### src/rtl/mem_arbiter.sv
// mem_arbiter: shares one block-addressed main memory between dcache (rw) and icache (ro).
// Define MEM_ARB_RR_EN for round-robin on simultaneous requests; default gives dcache priority.
module mem_arbiter #(
    parameter int ADDR_W = 6,
    parameter int DATA_W = 32
) (
    input  logic              clk_i,
    input  logic              reset_i,
    input  logic              d_read_i,
    input  logic              d_write_i,
    input  logic [ADDR_W-1:0] d_address_i,
    input  logic [DATA_W-1:0] d_writedata_i,
    output logic [DATA_W-1:0] d_readdata_o,
    output logic              d_busywait_o,
    input  logic              i_read_i,
    input  logic [ADDR_W-1:0] i_address_i,
    output logic [DATA_W-1:0] i_readdata_o,
    output logic              i_busywait_o,
    output logic              mem_read_o,
    output logic              mem_write_o,
    output logic [ADDR_W-1:0] mem_address_o,
    output logic [DATA_W-1:0] mem_writedata_o,
    input  logic [DATA_W-1:0] mem_readdata_i,
    input  logic              mem_busywait_i
);
    typedef enum logic [1:0] {IDLE, GRANT, DONE} state_t;
    state_t state_q, state_d;
    logic owner_q, owner_d, started_q, started_d;
    logic d_req, i_req, owner_req, gnt, complete, pick;
    assign d_req     = d_read_i | d_write_i;
    assign i_req     = i_read_i;
    assign owner_req = owner_q ? i_req : d_req;
    assign gnt       = state_q == GRANT;
    assign complete  = gnt && started_q && !mem_busywait_i;
`ifdef MEM_ARB_RR_EN
    logic last_q, last_d;
    assign pick   = (d_req && i_req) ? !last_q : i_req;
    assign last_d = (state_q == IDLE && (d_req || i_req)) ? pick : last_q;
    always_ff @(posedge clk_i or posedge reset_i)
        if (reset_i) last_q <= 1'b0;
        else last_q <= last_d;
`else
    assign pick = !d_req;
`endif
    always_ff @(posedge clk_i or posedge reset_i) begin
        if (reset_i) begin
            state_q   <= IDLE;
            owner_q   <= 1'b0;
            started_q <= 1'b0;
        end else begin
            state_q   <= state_d;
            owner_q   <= owner_d;
            started_q <= started_d;
        end
    end
    always_comb begin
        state_d   = state_q;
        owner_d   = owner_q;
        started_d = started_q;
        case (state_q)
            IDLE: if (d_req || i_req) begin
                state_d   = GRANT;
                owner_d   = pick;
                started_d = 1'b0;
            end
            GRANT: begin
                started_d = started_q | mem_busywait_i;
                if (complete || !owner_req) state_d = DONE;
            end
            default: state_d = IDLE;
        endcase
    end
    // a simultaneous dcache read+write is treated as a write
    assign mem_read_o      = gnt && (owner_q ? i_read_i : (d_read_i && !d_write_i));
    assign mem_write_o     = gnt && !owner_q && d_write_i;
    assign mem_address_o   = !gnt ? '0 : (owner_q ? i_address_i : d_address_i);
    assign mem_writedata_o = (gnt && !owner_q) ? d_writedata_i : '0;
    assign d_busywait_o    = d_req && !(complete && !owner_q);
    assign i_busywait_o    = i_req && !(complete && owner_q);
    assign d_readdata_o    = mem_readdata_i;
    assign i_readdata_o    = mem_readdata_i;
endmodule

### config.mk
export PLATFORM = asap7
export DESIGN_NAME = mem_arbiter
export DESIGN_NICKNAME = d
export VERILOG_FILES = /design/src/rtl/mem_arbiter.sv
export SDC_FILE = /design/constraint.sdc
export NUM_CORES = 1
export LEC_CHECK = 0
export ABC_CLOCK_PERIOD_IN_PS = 260
export BUFFER_PORTS_ARGS = -buffer_cell BUFx4_ASAP7_75t_R
export CORE_MARGIN = 1
export CORE_UTILIZATION = 32
export CORNER = TC
export CTS_BUF_LIST = BUFx16f_ASAP7_75t_R
export DETAILED_ROUTE_END_ITERATION = 10
export PLACE_DENSITY = 0.88
export SYNTH_ARGS = -nofsm -noshare
export SYNTH_HDL_FRONTEND = slang
export SYNTH_SLANG_ARGS = --single-unit
### constraint.sdc
# times in ps, capacitances in fF
create_clock -name clk_i -period 260 [get_ports clk_i]
set_clock_uncertainty 5 [all_clocks]
set_input_delay 52 -clock clk_i [delete_from_list [all_inputs] [get_ports clk_i]]
set_output_delay 52 -clock clk_i [all_outputs]
set_load 1 [all_outputs]
==> Word level (Yosys, flattened, before mapping) <==
Cells that the tools add are included.
{ "classes": {"n_addsub": 0, "mul": 0, "n_div": 0, "order_cmp": 0, "n_eq_ne": 3, "n_shift": 0, "mux": 10, "bitwise_logic": 2, "n_reduce_logical": 24} }
{ "op_table": {"columns": ["operator", "count"], "rows": [
  ["$mux 32", 1],
  ["$mux 6", 2],
  ["$logic_and 1x1->1", 10],
  ["$logic_not 1->1", 7],
  ["$reduce_and 2->1", 3],
  ["$mux 2", 2],
  ["$pmux 2 s2", 1],
  ["$mux 1", 3],
  ["$eq 2x1->1 const B", 1],
  ["$logic_not 2->1", 1],
  ["$logic_or 1x1->1", 2],
  ["$ne 2x1->1 const B", 1],
  ["$ne 2x2->1 const B", 1],
  ["$or 1x1->1", 2],
  ["$pmux 1 s2", 1],
  ["$reduce_bool 2->1", 1]
]} }
{ "word_totals": {"regBits": 4, "latchBits": 0, "ramBits": 0, "mem_bits_ro": 0, "input_bits": 82, "out_inout_bits": 106, "wordCells": 42, "n_memories": 0} }

==> Depth between registers and ports, before layout <==
Gate-level depths: netlist of the first run.
{ "logic_depth": {"word_depth": 6, "depth_mapped": 4, "depth_no_buf": 3} }

==> Worst setup path after synthesis of the first run <==
Ideal clock, no wire load.
{ "synth_path": {"path_kind": "reg2out", "start": "register state_q[0]", "end": "output mem_writedata_o[0]", "arrival_time_ps": 171.2, "t_required_ps": 203.0, "path_slack_ps": 31.8, "stages_incl_launch_ff": 5, "n_path_buf": 1, "cell_sequence": "DFFASRHQNx1 INVx2 AND3x4 BUFx12f AND2x4"} }
{ "synth_between": {"elab_chain_cells": 3} }
{ "synth_lines": {"columns": ["item", "line", "source"], "rows": [
  ["from (decl)", "27", "state_t state_q, state_d;"],
  ["from (signal assigned)", "51", "state_q <= state_d;"],
  ["$eq 2x1->1", "33", "assign gnt = state_q == GRANT;"],
  ["$logic_and 1x1->1", "77", "assign mem_writedata_o = (gnt && !owner_q) ? d_writedata_i : '0;"],
  ["$mux 32", "77", null],
  ["to (decl)", "22", "output logic [DATA_W-1:0] mem_writedata_o,"]
]} }
No other way between the ends.

==> Final worst setup path of the first run <==
{ "layout_path": {"start": "register owner_q", "end": "output mem_address_o[3]"} }
{ "layout_between": {"elab_chain_cells": 2} }
{ "layout_lines": {"columns": ["item", "line", "source"], "rows": [
  ["from (decl)", "28", "logic owner_q, owner_d, started_q, started_d;"],
  ["from (signal assigned)", "52", "owner_q <= owner_d;"],
  ["$mux 6 (2 in series)", "76", "assign mem_address_o = !gnt ? '0 : (owner_q ? i_address_i : d_address_i);"],
  ["to (decl)", "21", "output logic [ADDR_W-1:0] mem_address_o,"]
]} }
No other way between the ends.

==> results.rst, run 1 <==
.. list-table::
   :header-rows: 1

   * - Metric
     - Value
   * - Vertical extent of the die
     - 9.06 um
   * - Setup repair after global routing missed its margin
     - true
   * - Top cells by instance count after synthesis
     - BUFx2 (64), AND2x4 (29), AND2x2 (19)
   * - Number of global-route vias before repair
     - 1,344
   * - Int Pwr
     - 471 uW
   * - Fill count
     - 223
   * - Total standard cell area after synthesis
     - 16.0 um^2
   * - Number of synthesized register bits
     - 4
   * - Largest fanout on the critical path
     - 6
   * - Combined global-route utilization of all metal layers
     - 0.0602
   * - Remaining global-route overflow
     - 0
   * - Minimum clock period after layout
     - 274 ps
   * - Overall via count from detail_route
     - 1,260
   * - H-Tree Depth
     - 1
   * - Data arrival time of the critical path
     - around 220 ps
   * - Flip-flop cell with the highest count after synthesis
     - DFFASRHQNx1
   * - Total I/O pin count
     - 188
   * - Antenna viol nets, final
     - 0
   * - Maximum clock insertion buffer count
     - 2
   * - Leakage power of the design
     - 0.0330 uW
   * - Via-per-instance ratio
     - 5.16
   * - Count of placed standard cells including taps
     - approximately 240
   * - Most area-consuming cells after synthesis
     - BUFx2 (29%), AND2x4 (26%), AND2x2 (10%), DFFASRHQNx1 (9.5%), AO21x1 (4.9%)
   * - Min-Delay Path Class
     - input port to async pin
   * - Outcome
     - complete, but fails checks
   * - Signed area change from the synthesized netlist to the final layout
     - 62.2%
   * - Final instance count without filler cells
     - between 200 and 250
   * - Number of maximum-capacitance violations
     - 0
   * - Part of the cycle the worst path needs
     - 1.06
   * - Count of final setup violators
     - 40
   * - Final layout net count
     - 278
   * - Dominant cell type by area after synthesis
     - BUFx2
   * - M3 Routed Length
     - 171 um
   * - Core Area
     - 47.4 um^2
   * - Final hold violations
     - 0
   * - Synth cell types
     - 21
   * - Post-DP HPWL
     - 348 um
   * - Failing checks
     - setup timing
   * - Asr flop ratio synth
     - 1.00
   * - Syn_area_per_cell
     - ~0.10 um^2
   * - Clock edge transition at the registers on the reported setup and hold paths
     - ~6.6 ps
   * - Total DRC errors in the routed layout
     - 0
   * - Worst-skew pair later-pin latency
     - 34 ps
   * - M2 Routed Length
     - about 130 um
   * - F_max
     - 3.64 GHz
   * - Wire length per cell after detailed routing
     - between 1.5 and 2 um
   * - Startpoint class of the critical path
     - register
   * - Setup crit end kind
     - primary output
   * - Total CTS buffers
     - 3
   * - Synth Warn #
     - 1
   * - Net switching power
     - just over 200 uW
   * - CTS Sinks
     - 4
   * - Slew of the pin with the lowest slew margin
     - 40.5 ps
   * - Maximum ir drop on the vdd rail
     - 5170 uV
   * - First-pass iteration count of the detailed router
     - 2
   * - Proportion of power drawn by combinational gates
     - 0.803
   * - Routed WL
     - between 400 and 500 um
   * - Total inserted antenna cells
     - 0
   * - Number of DRC markers after the initial detailed-route iteration
     - 10
   * - Final critical-path setup slack
     - -14.4 ps
   * - Effective utilization at floorplan
     - 0.337
   * - Maximum number of pins on one net before global-route repair
     - 17
   * - Clock power frac
     - 0.139
   * - Final Power
     - 677 uW
   * - Headroom to the max-slew limit
     - 0.874
   * - Final count of pins violating max slew
     - 0
   * - Clock root buffer master
     - BUFx16f
   * - Dominant cell by count in the synthesized netlist
     - BUFx2
   * - Die X
     - 9.06 um
   * - Floorplan row count
     - 25
   * - RD Place Congestion
     - 0.514
   * - Wire length of the first global-routing pass
     - 612 um
   * - Length of routed M4 wiring
     - 74 um
   * - Post-Synthesis Cells
     - 153
   * - Overall die area
     - 82.1 um^2
   * - Yosys top cell area share
     - 0.292
   * - Total power divided by cell area
     - 26,100 nW/um^2
   * - Part of the Yosys area used for sequential elements
     - 0.0950
   * - Register share of total power
     - 0.059
   * - Critical Path RT
     - about 200 ps
   * - Number of port buffers
     - 91
   * - TritonCTS clock tree
     - built
   * - Sw frac
     - 0.303
   * - Proportion of layout cells with a drive suffix above 1
     - 0.830
   * - Kind of critical path
     - register to primary output
-- critical path, cell delays in order, from the launching register on --
cell and delay [ps]:
DFFASRHQNx1 68, BUFx6f 29, AND2x2 21, AO21x1 21
AND2x2 19, BUFx4 25
-- per-layer routing --
| layer | track usage | vias up | share of wire |
|---|---|---|---|
| M7 | 0 | - | 0 |
| M1 | - | 485 | - |
| M3 | 0.118 | 101 | 0.41 |
| M2 | 0.104 | 555 | 0.31 |
| M4 | 0.0310 | 89 | 0.18 |
| M5 | 0.0373 | 30 | 0.082 |
| M6 | 0.00926 | 0 | 0.0097 |
-- stage by stage --
step	util	setup WS (ps)	hold slack (ps)	cell area (um^2)	TNS (ps)
final	0.546	-14.4	25.8	25.9	-304
after global routing	0.546	-18.3	28.6	25.9	-526
after CTS	0.520	-14.3	26.4	24.7	-296
after detailed placement	0.461	4.93	61.7	21.8	0
after global placement	0.461	7.61	60.5	21.8	0
after floorplan	-	31.8	34.5	16.1	0
-- timing repair --
action                                  4_1_cts  5_1_grt
endpoints found under the hold margin         0        0
pin swaps                                     2        9
hold buffers                                  0        0
setup buffers                                 3        2
resized for setup                            61       32
endpoints found under the setup margin       41       41
cloned                                        0        1
-- worst paths after layout --
kind / cells after the start / slack, ps / start / endpoint
worst max-delay path: 5 / -14 / owner_q / mem_address_o[3]
worst min-delay path: 2 / 26 / reset_i / state_q[0]
worst max register to register: 5 / 60 / owner_q / state_q[1]
worst min register to register: 3 / 88 / state_q[1] / state_q[0]
max in group asynchronous: 2 / 212 / reset_i / started_q
min in group clk_i: 3 / 63 / d_write_i / owner_q
-- placed cells by master (no fill, tap or decap), types with 4 or more instances in the layout --
cell type,count
AND2x2,12
DFFASRHQNx1,4
TIEHIx1,4
AO21x1,9
BUFx4,53
INVx1,4
BUFx6f,37
BUFx3,9
AND2x4,36
-- logic make-up after synthesis --
logic type | Yosys count | share of synthesized area
buf+inv | 75 | 0.374
simple gates | 57 | 0.426
compound gates | 16 | 0.102
flops | 4 | 0.0950
other cells | 1 | 0.00274
-- state kept, by name, summed over array words and instances, names as in the netlist --
| register | flops |
|---|---|
| started_q | 1 |
| owner_q | 1 |
| state_q | 2 |
-- area by class of cell --
| cell class | count | area [um^2] | share of cell area |
|---|---|---|---|
| Sequential cell | 4 | 1.52 | 0.0586 |
| Timing Repair Buffer | 104 | 12.6 | 0.487 |
| Tie cell | 4 | 0.175 | 0.00676 |
| Multi-Input combinational cell | 73 | 8.85 | 0.342 |
| Inverter | 6 | 0.321 | 0.0124 |
| Clock buffer | 3 | 0.962 | 0.0372 |
| Tap cell | 50 | 1.46 | 0.0563 |
-- power groups by stage --
stage          clock, uW  combinational (uW)  sequential, uW
2_1_floorplan          0                 303            43.1
3_3_place_gp           0                 420            38.4
3_5_place_dp           0                 424            39.0
4_1_cts             94.9                 501            39.2
5_1_grt             95.4                 562            40.3
6_report            93.8                 543            39.8
(Power assumes the default switching activity.)
==> run 2, diff against run 1 <==
--- a/config.mk
+++ b/config.mk
@@ -7,12 +7,14 @@
 export LEC_CHECK = 0
 export ABC_CLOCK_PERIOD_IN_PS = 260
 export BUFFER_PORTS_ARGS = -buffer_cell BUFx4_ASAP7_75t_R
+export CELL_PAD_IN_SITES_DETAIL_PLACEMENT = 1
+export CELL_PAD_IN_SITES_GLOBAL_PLACEMENT = 2
 export CORE_MARGIN = 1
-export CORE_UTILIZATION = 32
+export CORE_UTILIZATION = 14
 export CORNER = TC
 export CTS_BUF_LIST = BUFx16f_ASAP7_75t_R
 export DETAILED_ROUTE_END_ITERATION = 10
-export PLACE_DENSITY = 0.88
+export PLACE_DENSITY = 0.87
 export SYNTH_ARGS = -nofsm -noshare
 export SYNTH_HDL_FRONTEND = slang
 export SYNTH_SLANG_ARGS = --single-unit
==> results.rst, run 2 (same netlist as run 1, synthesis figures left out) <==
.. list-table::
   :header-rows: 1

   * - Metric
     - Value
   * - Count of final setup violators
     - 41 (+2.5%)
   * - Total inserted antenna cells
     - 0 (unchanged)
   * - Worst-skew pair later-pin latency
     - 34 ps (about the same)
   * - Total DRC errors in the routed layout
     - 0 (unchanged)
   * - Logic depth of the worst register-to-register path
     - 6 (+1)
   * - H-Tree Depth
     - 1 (unchanged)
   * - Clock power frac
     - 0.131 (-0.008)
   * - Launch point of the worst reg-to-reg path
     - owner_q
   * - Effective utilization at floorplan
     - 0.143 (-0.194)
   * - Final sum of negative setup slack
     - -427 ps (-123 ps)
   * - Int Pwr
     - 497 uW (+5.4%)
   * - Critical Path RT
     - 203 ps (about the same)
   * - Largest regs
     - state_q (2), owner_q (1), started_q (1)
   * - Register name with the most flops
     - state_q
   * - Largest fanout on the critical path
     - 7 (+1)
   * - RD Place Congestion
     - 0.506 (-1.5%)
   * - Failing checks
     - setup timing
   * - Proportion of power drawn by combinational gates
     - 0.812 (+0.009)
   * - Part of the cycle the worst path needs
     - 1.05 (-0.00408)
   * - Leakage power of the design
     - 0.0344 uW (+4.1%)
   * - Wire length per cell after detailed routing
     - 1.88 um (+11%)
   * - Maximum number of pins on one net before global-route repair
     - 13 (-4)
   * - Number of maximum-capacitance violations
     - 0 (unchanged)
   * - TritonCTS clock tree
     - built
   * - Clock root buffer master
     - BUFx16f
   * - Final critical-path setup slack
     - -13.3 ps (+1.06 ps)
   * - End-of-flow core utilization
     - 0.245 (-0.302)
   * - Post-DP HPWL
     - 410 um (+18%)
   * - Net switching power
     - 217 uW (+5.6%)
   * - Die X
     - 12.7 um (+40%)
   * - Post-Route Hold Slack
     - 27.0 ps (+1.19 ps)
   * - Outcome
     - complete, but fails checks
   * - Final layout net count
     - 281 (+1.1%)
   * - Slew of the pin with the lowest slew margin
     - 45.2 ps (+4.70 ps)
   * - Clock edge transition at the registers on the reported setup and hold paths
     - 6 ps (about the same)
   * - Headroom to the max-slew limit
     - 0.859 (-0.0147)
   * - M2 Routed Length
     - 194 um (+50%)
   * - Length of routed M4 wiring
     - 77 um (+4.1%)
   * - Minimum clock period after layout
     - 273 ps (-1.06 ps)
   * - Startpoint class of the critical path
     - register
   * - Sw frac
     - 0.304 (+0.000364)
   * - Final count of pins violating max slew
     - 0 (unchanged)
   * - Leading cell types in the layout, fill and taps excluded
     - BUFx4 (49), BUFx6f (47), AND2x4 (39), AO21x1 (9), AND2x2 (9)
   * - Maximum ir drop on the vdd rail
     - 7690 uV (+49%)
   * - Signed area change from the synthesized netlist to the final layout
     - 71.9%
   * - Combined global-route utilization of all metal layers
     - 0.0357 (-0.0245)
   * - Number of port buffers
     - 91 (unchanged)
   * - Antenna viol nets, final
     - 0 (unchanged)
   * - Most common cell after layout, fill and taps aside
     - BUFx4
   * - Wire length of the first global-routing pass
     - 726 um (+19%)
   * - Total I/O pin count
     - 188 (unchanged)
   * - Data arrival time of the critical path
     - 216 ps (about the same)
   * - Vertical extent of the die
     - 12.7 um (+40%)
   * - Floorplan row count
     - 39 (+56%)
   * - F_max
     - 3.66 GHz (+0.39%)
   * - Maximum clock insertion buffer count
     - 2 (unchanged)
   * - Core Area
     - 112 um^2 (+140%)
   * - Final hold violations
     - 0 (unchanged)
   * - Fill count
     - 563 (+150%)
   * - M3 Routed Length
     - 217 um (+27%)
   * - Via-per-instance ratio
     - 4.80 (-7.1%)
   * - Overall via count from detail_route
     - 1,319 (+4.7%)
   * - CTS hold repair buffers
     - 0 (unchanged)
   * - Worst r2r dst
     - state_q[1]
   * - Number of global-route vias before repair
     - 1,303 (-3.1%)
   * - Setup crit end kind
     - primary output
   * - Flip-flop count of the largest register after layout
     - 2 (unchanged)
   * - Setup repair after global routing missed its margin
     - true
   * - Kind of critical path
     - register to primary output
   * - Register share of total power
     - 0.057 (-0.002)
   * - Min-Delay Path Class
     - input port to async pin
   * - Proportion of layout cells with a drive suffix above 1
     - 0.832 (+0.00259)
   * - Remaining global-route overflow
     - 0 (unchanged)
   * - First-pass iteration count of the detailed router
     - 2 (unchanged)
   * - Setup slack of the worst register-to-register path
     - 40 ps (-20 ps)
   * - Overall die area
     - 161 um^2 (+96%)
   * - Total power divided by cell area
     - 26,000 nW/um^2 (-0.50%)
   * - Number of DRC markers after the initial detailed-route iteration
     - 10 (unchanged)
   * - Routed WL
     - 516 um (+25%)
   * - Total CTS buffers
     - 3 (unchanged)
   * - CTS Sinks
     - 4 (unchanged)
## run 2: cell count changes in the layout (fill, tap and decap cells not counted), moves of 3 or more
| cell | delta |
|---|---|
| BUFx4 | -4 |
| AND2x2 | -3 |
| BUFx6f | +10 |
| AND2x4 | +3 |
## run 2: how the worst max path moves through the flow
stage	slack (ps)	start	endpoint
detailed placement	11	owner_q	mem_address_o[2]
global placement	13	owner_q	mem_address_o[1]
finish	-13	owner_q	mem_writedata_o[20]
floorplan	32	state_q[0]	mem_writedata_o[0]
global route	-19	owner_q	mem_writedata_o[20]
CTS	-16	state_q[0]	mem_writedata_o[25]
## run 2: cell type report
class / instances / area (um^2) / share of cell area
clock buffer: 3 / 0.962 / 0.0351
inverter: 6 / 0.292 / 0.0106
multi-input combinational: 73 / 9.03 / 0.329
sequential: 4 / 1.52 / 0.0553
tap: 78 / 2.27 / 0.0829
tie: 4 / 0.175 / 0.00638
timing repair buffer: 107 / 13.2 / 0.481
## run 2: worst max-delay path, cell delays in order, from the launching register on
cell         delay [ps]
DFFASRHQNx1          70
AND3x4               46
BUFx6f               27
AND2x4               21
BUFx6f               15
## run 2: power groups by stage
stage / clock (uW) / combinational [uW] / sequential (uW)
final: 93.5 / 579 / 40.5
after global routing: 95.5 / 602 / 41.1
after CTS: 93.8 / 547 / 40.4
after floorplan: 0 / 303 / 43.1
after detailed placement: 0 / 430 / 39.9
after global placement: 0 / 427 / 39.8
## run 2: repair_timing
action,CTS,global route
gates resized for setup,88,21
pin swaps,20,21
cloned,0,2
setup buffers,5,1
setup endpoints to repair,42,42
## run 2: metrics by stage
stage | total power [uW] | cells | setup WS (ps) | cell area [um^2]
global route | 738 | 275 | -18.8 | 27.4
floorplan | 346 | 156 | 31.8 | 16.1
detailed placement | 470 | 264 | 11.1 | 22.7
finish | 713 | 275 | -13.3 | 27.4
CTS | 681 | 272 | -16.4 | 26.6
global placement | 467 | 264 | 12.9 | 22.7
## run 2: routing by layer
layer  vias to the layer above  part of all wire  global-route usage
M1                         491                 -                   -
M2                         616              0.38              0.0726
M3                         102              0.42              0.0657
M4                          80              0.15              0.0228
M5                          30             0.045              0.0124
M6                           0            0.0039             0.00425
M7                           -                 0                   0
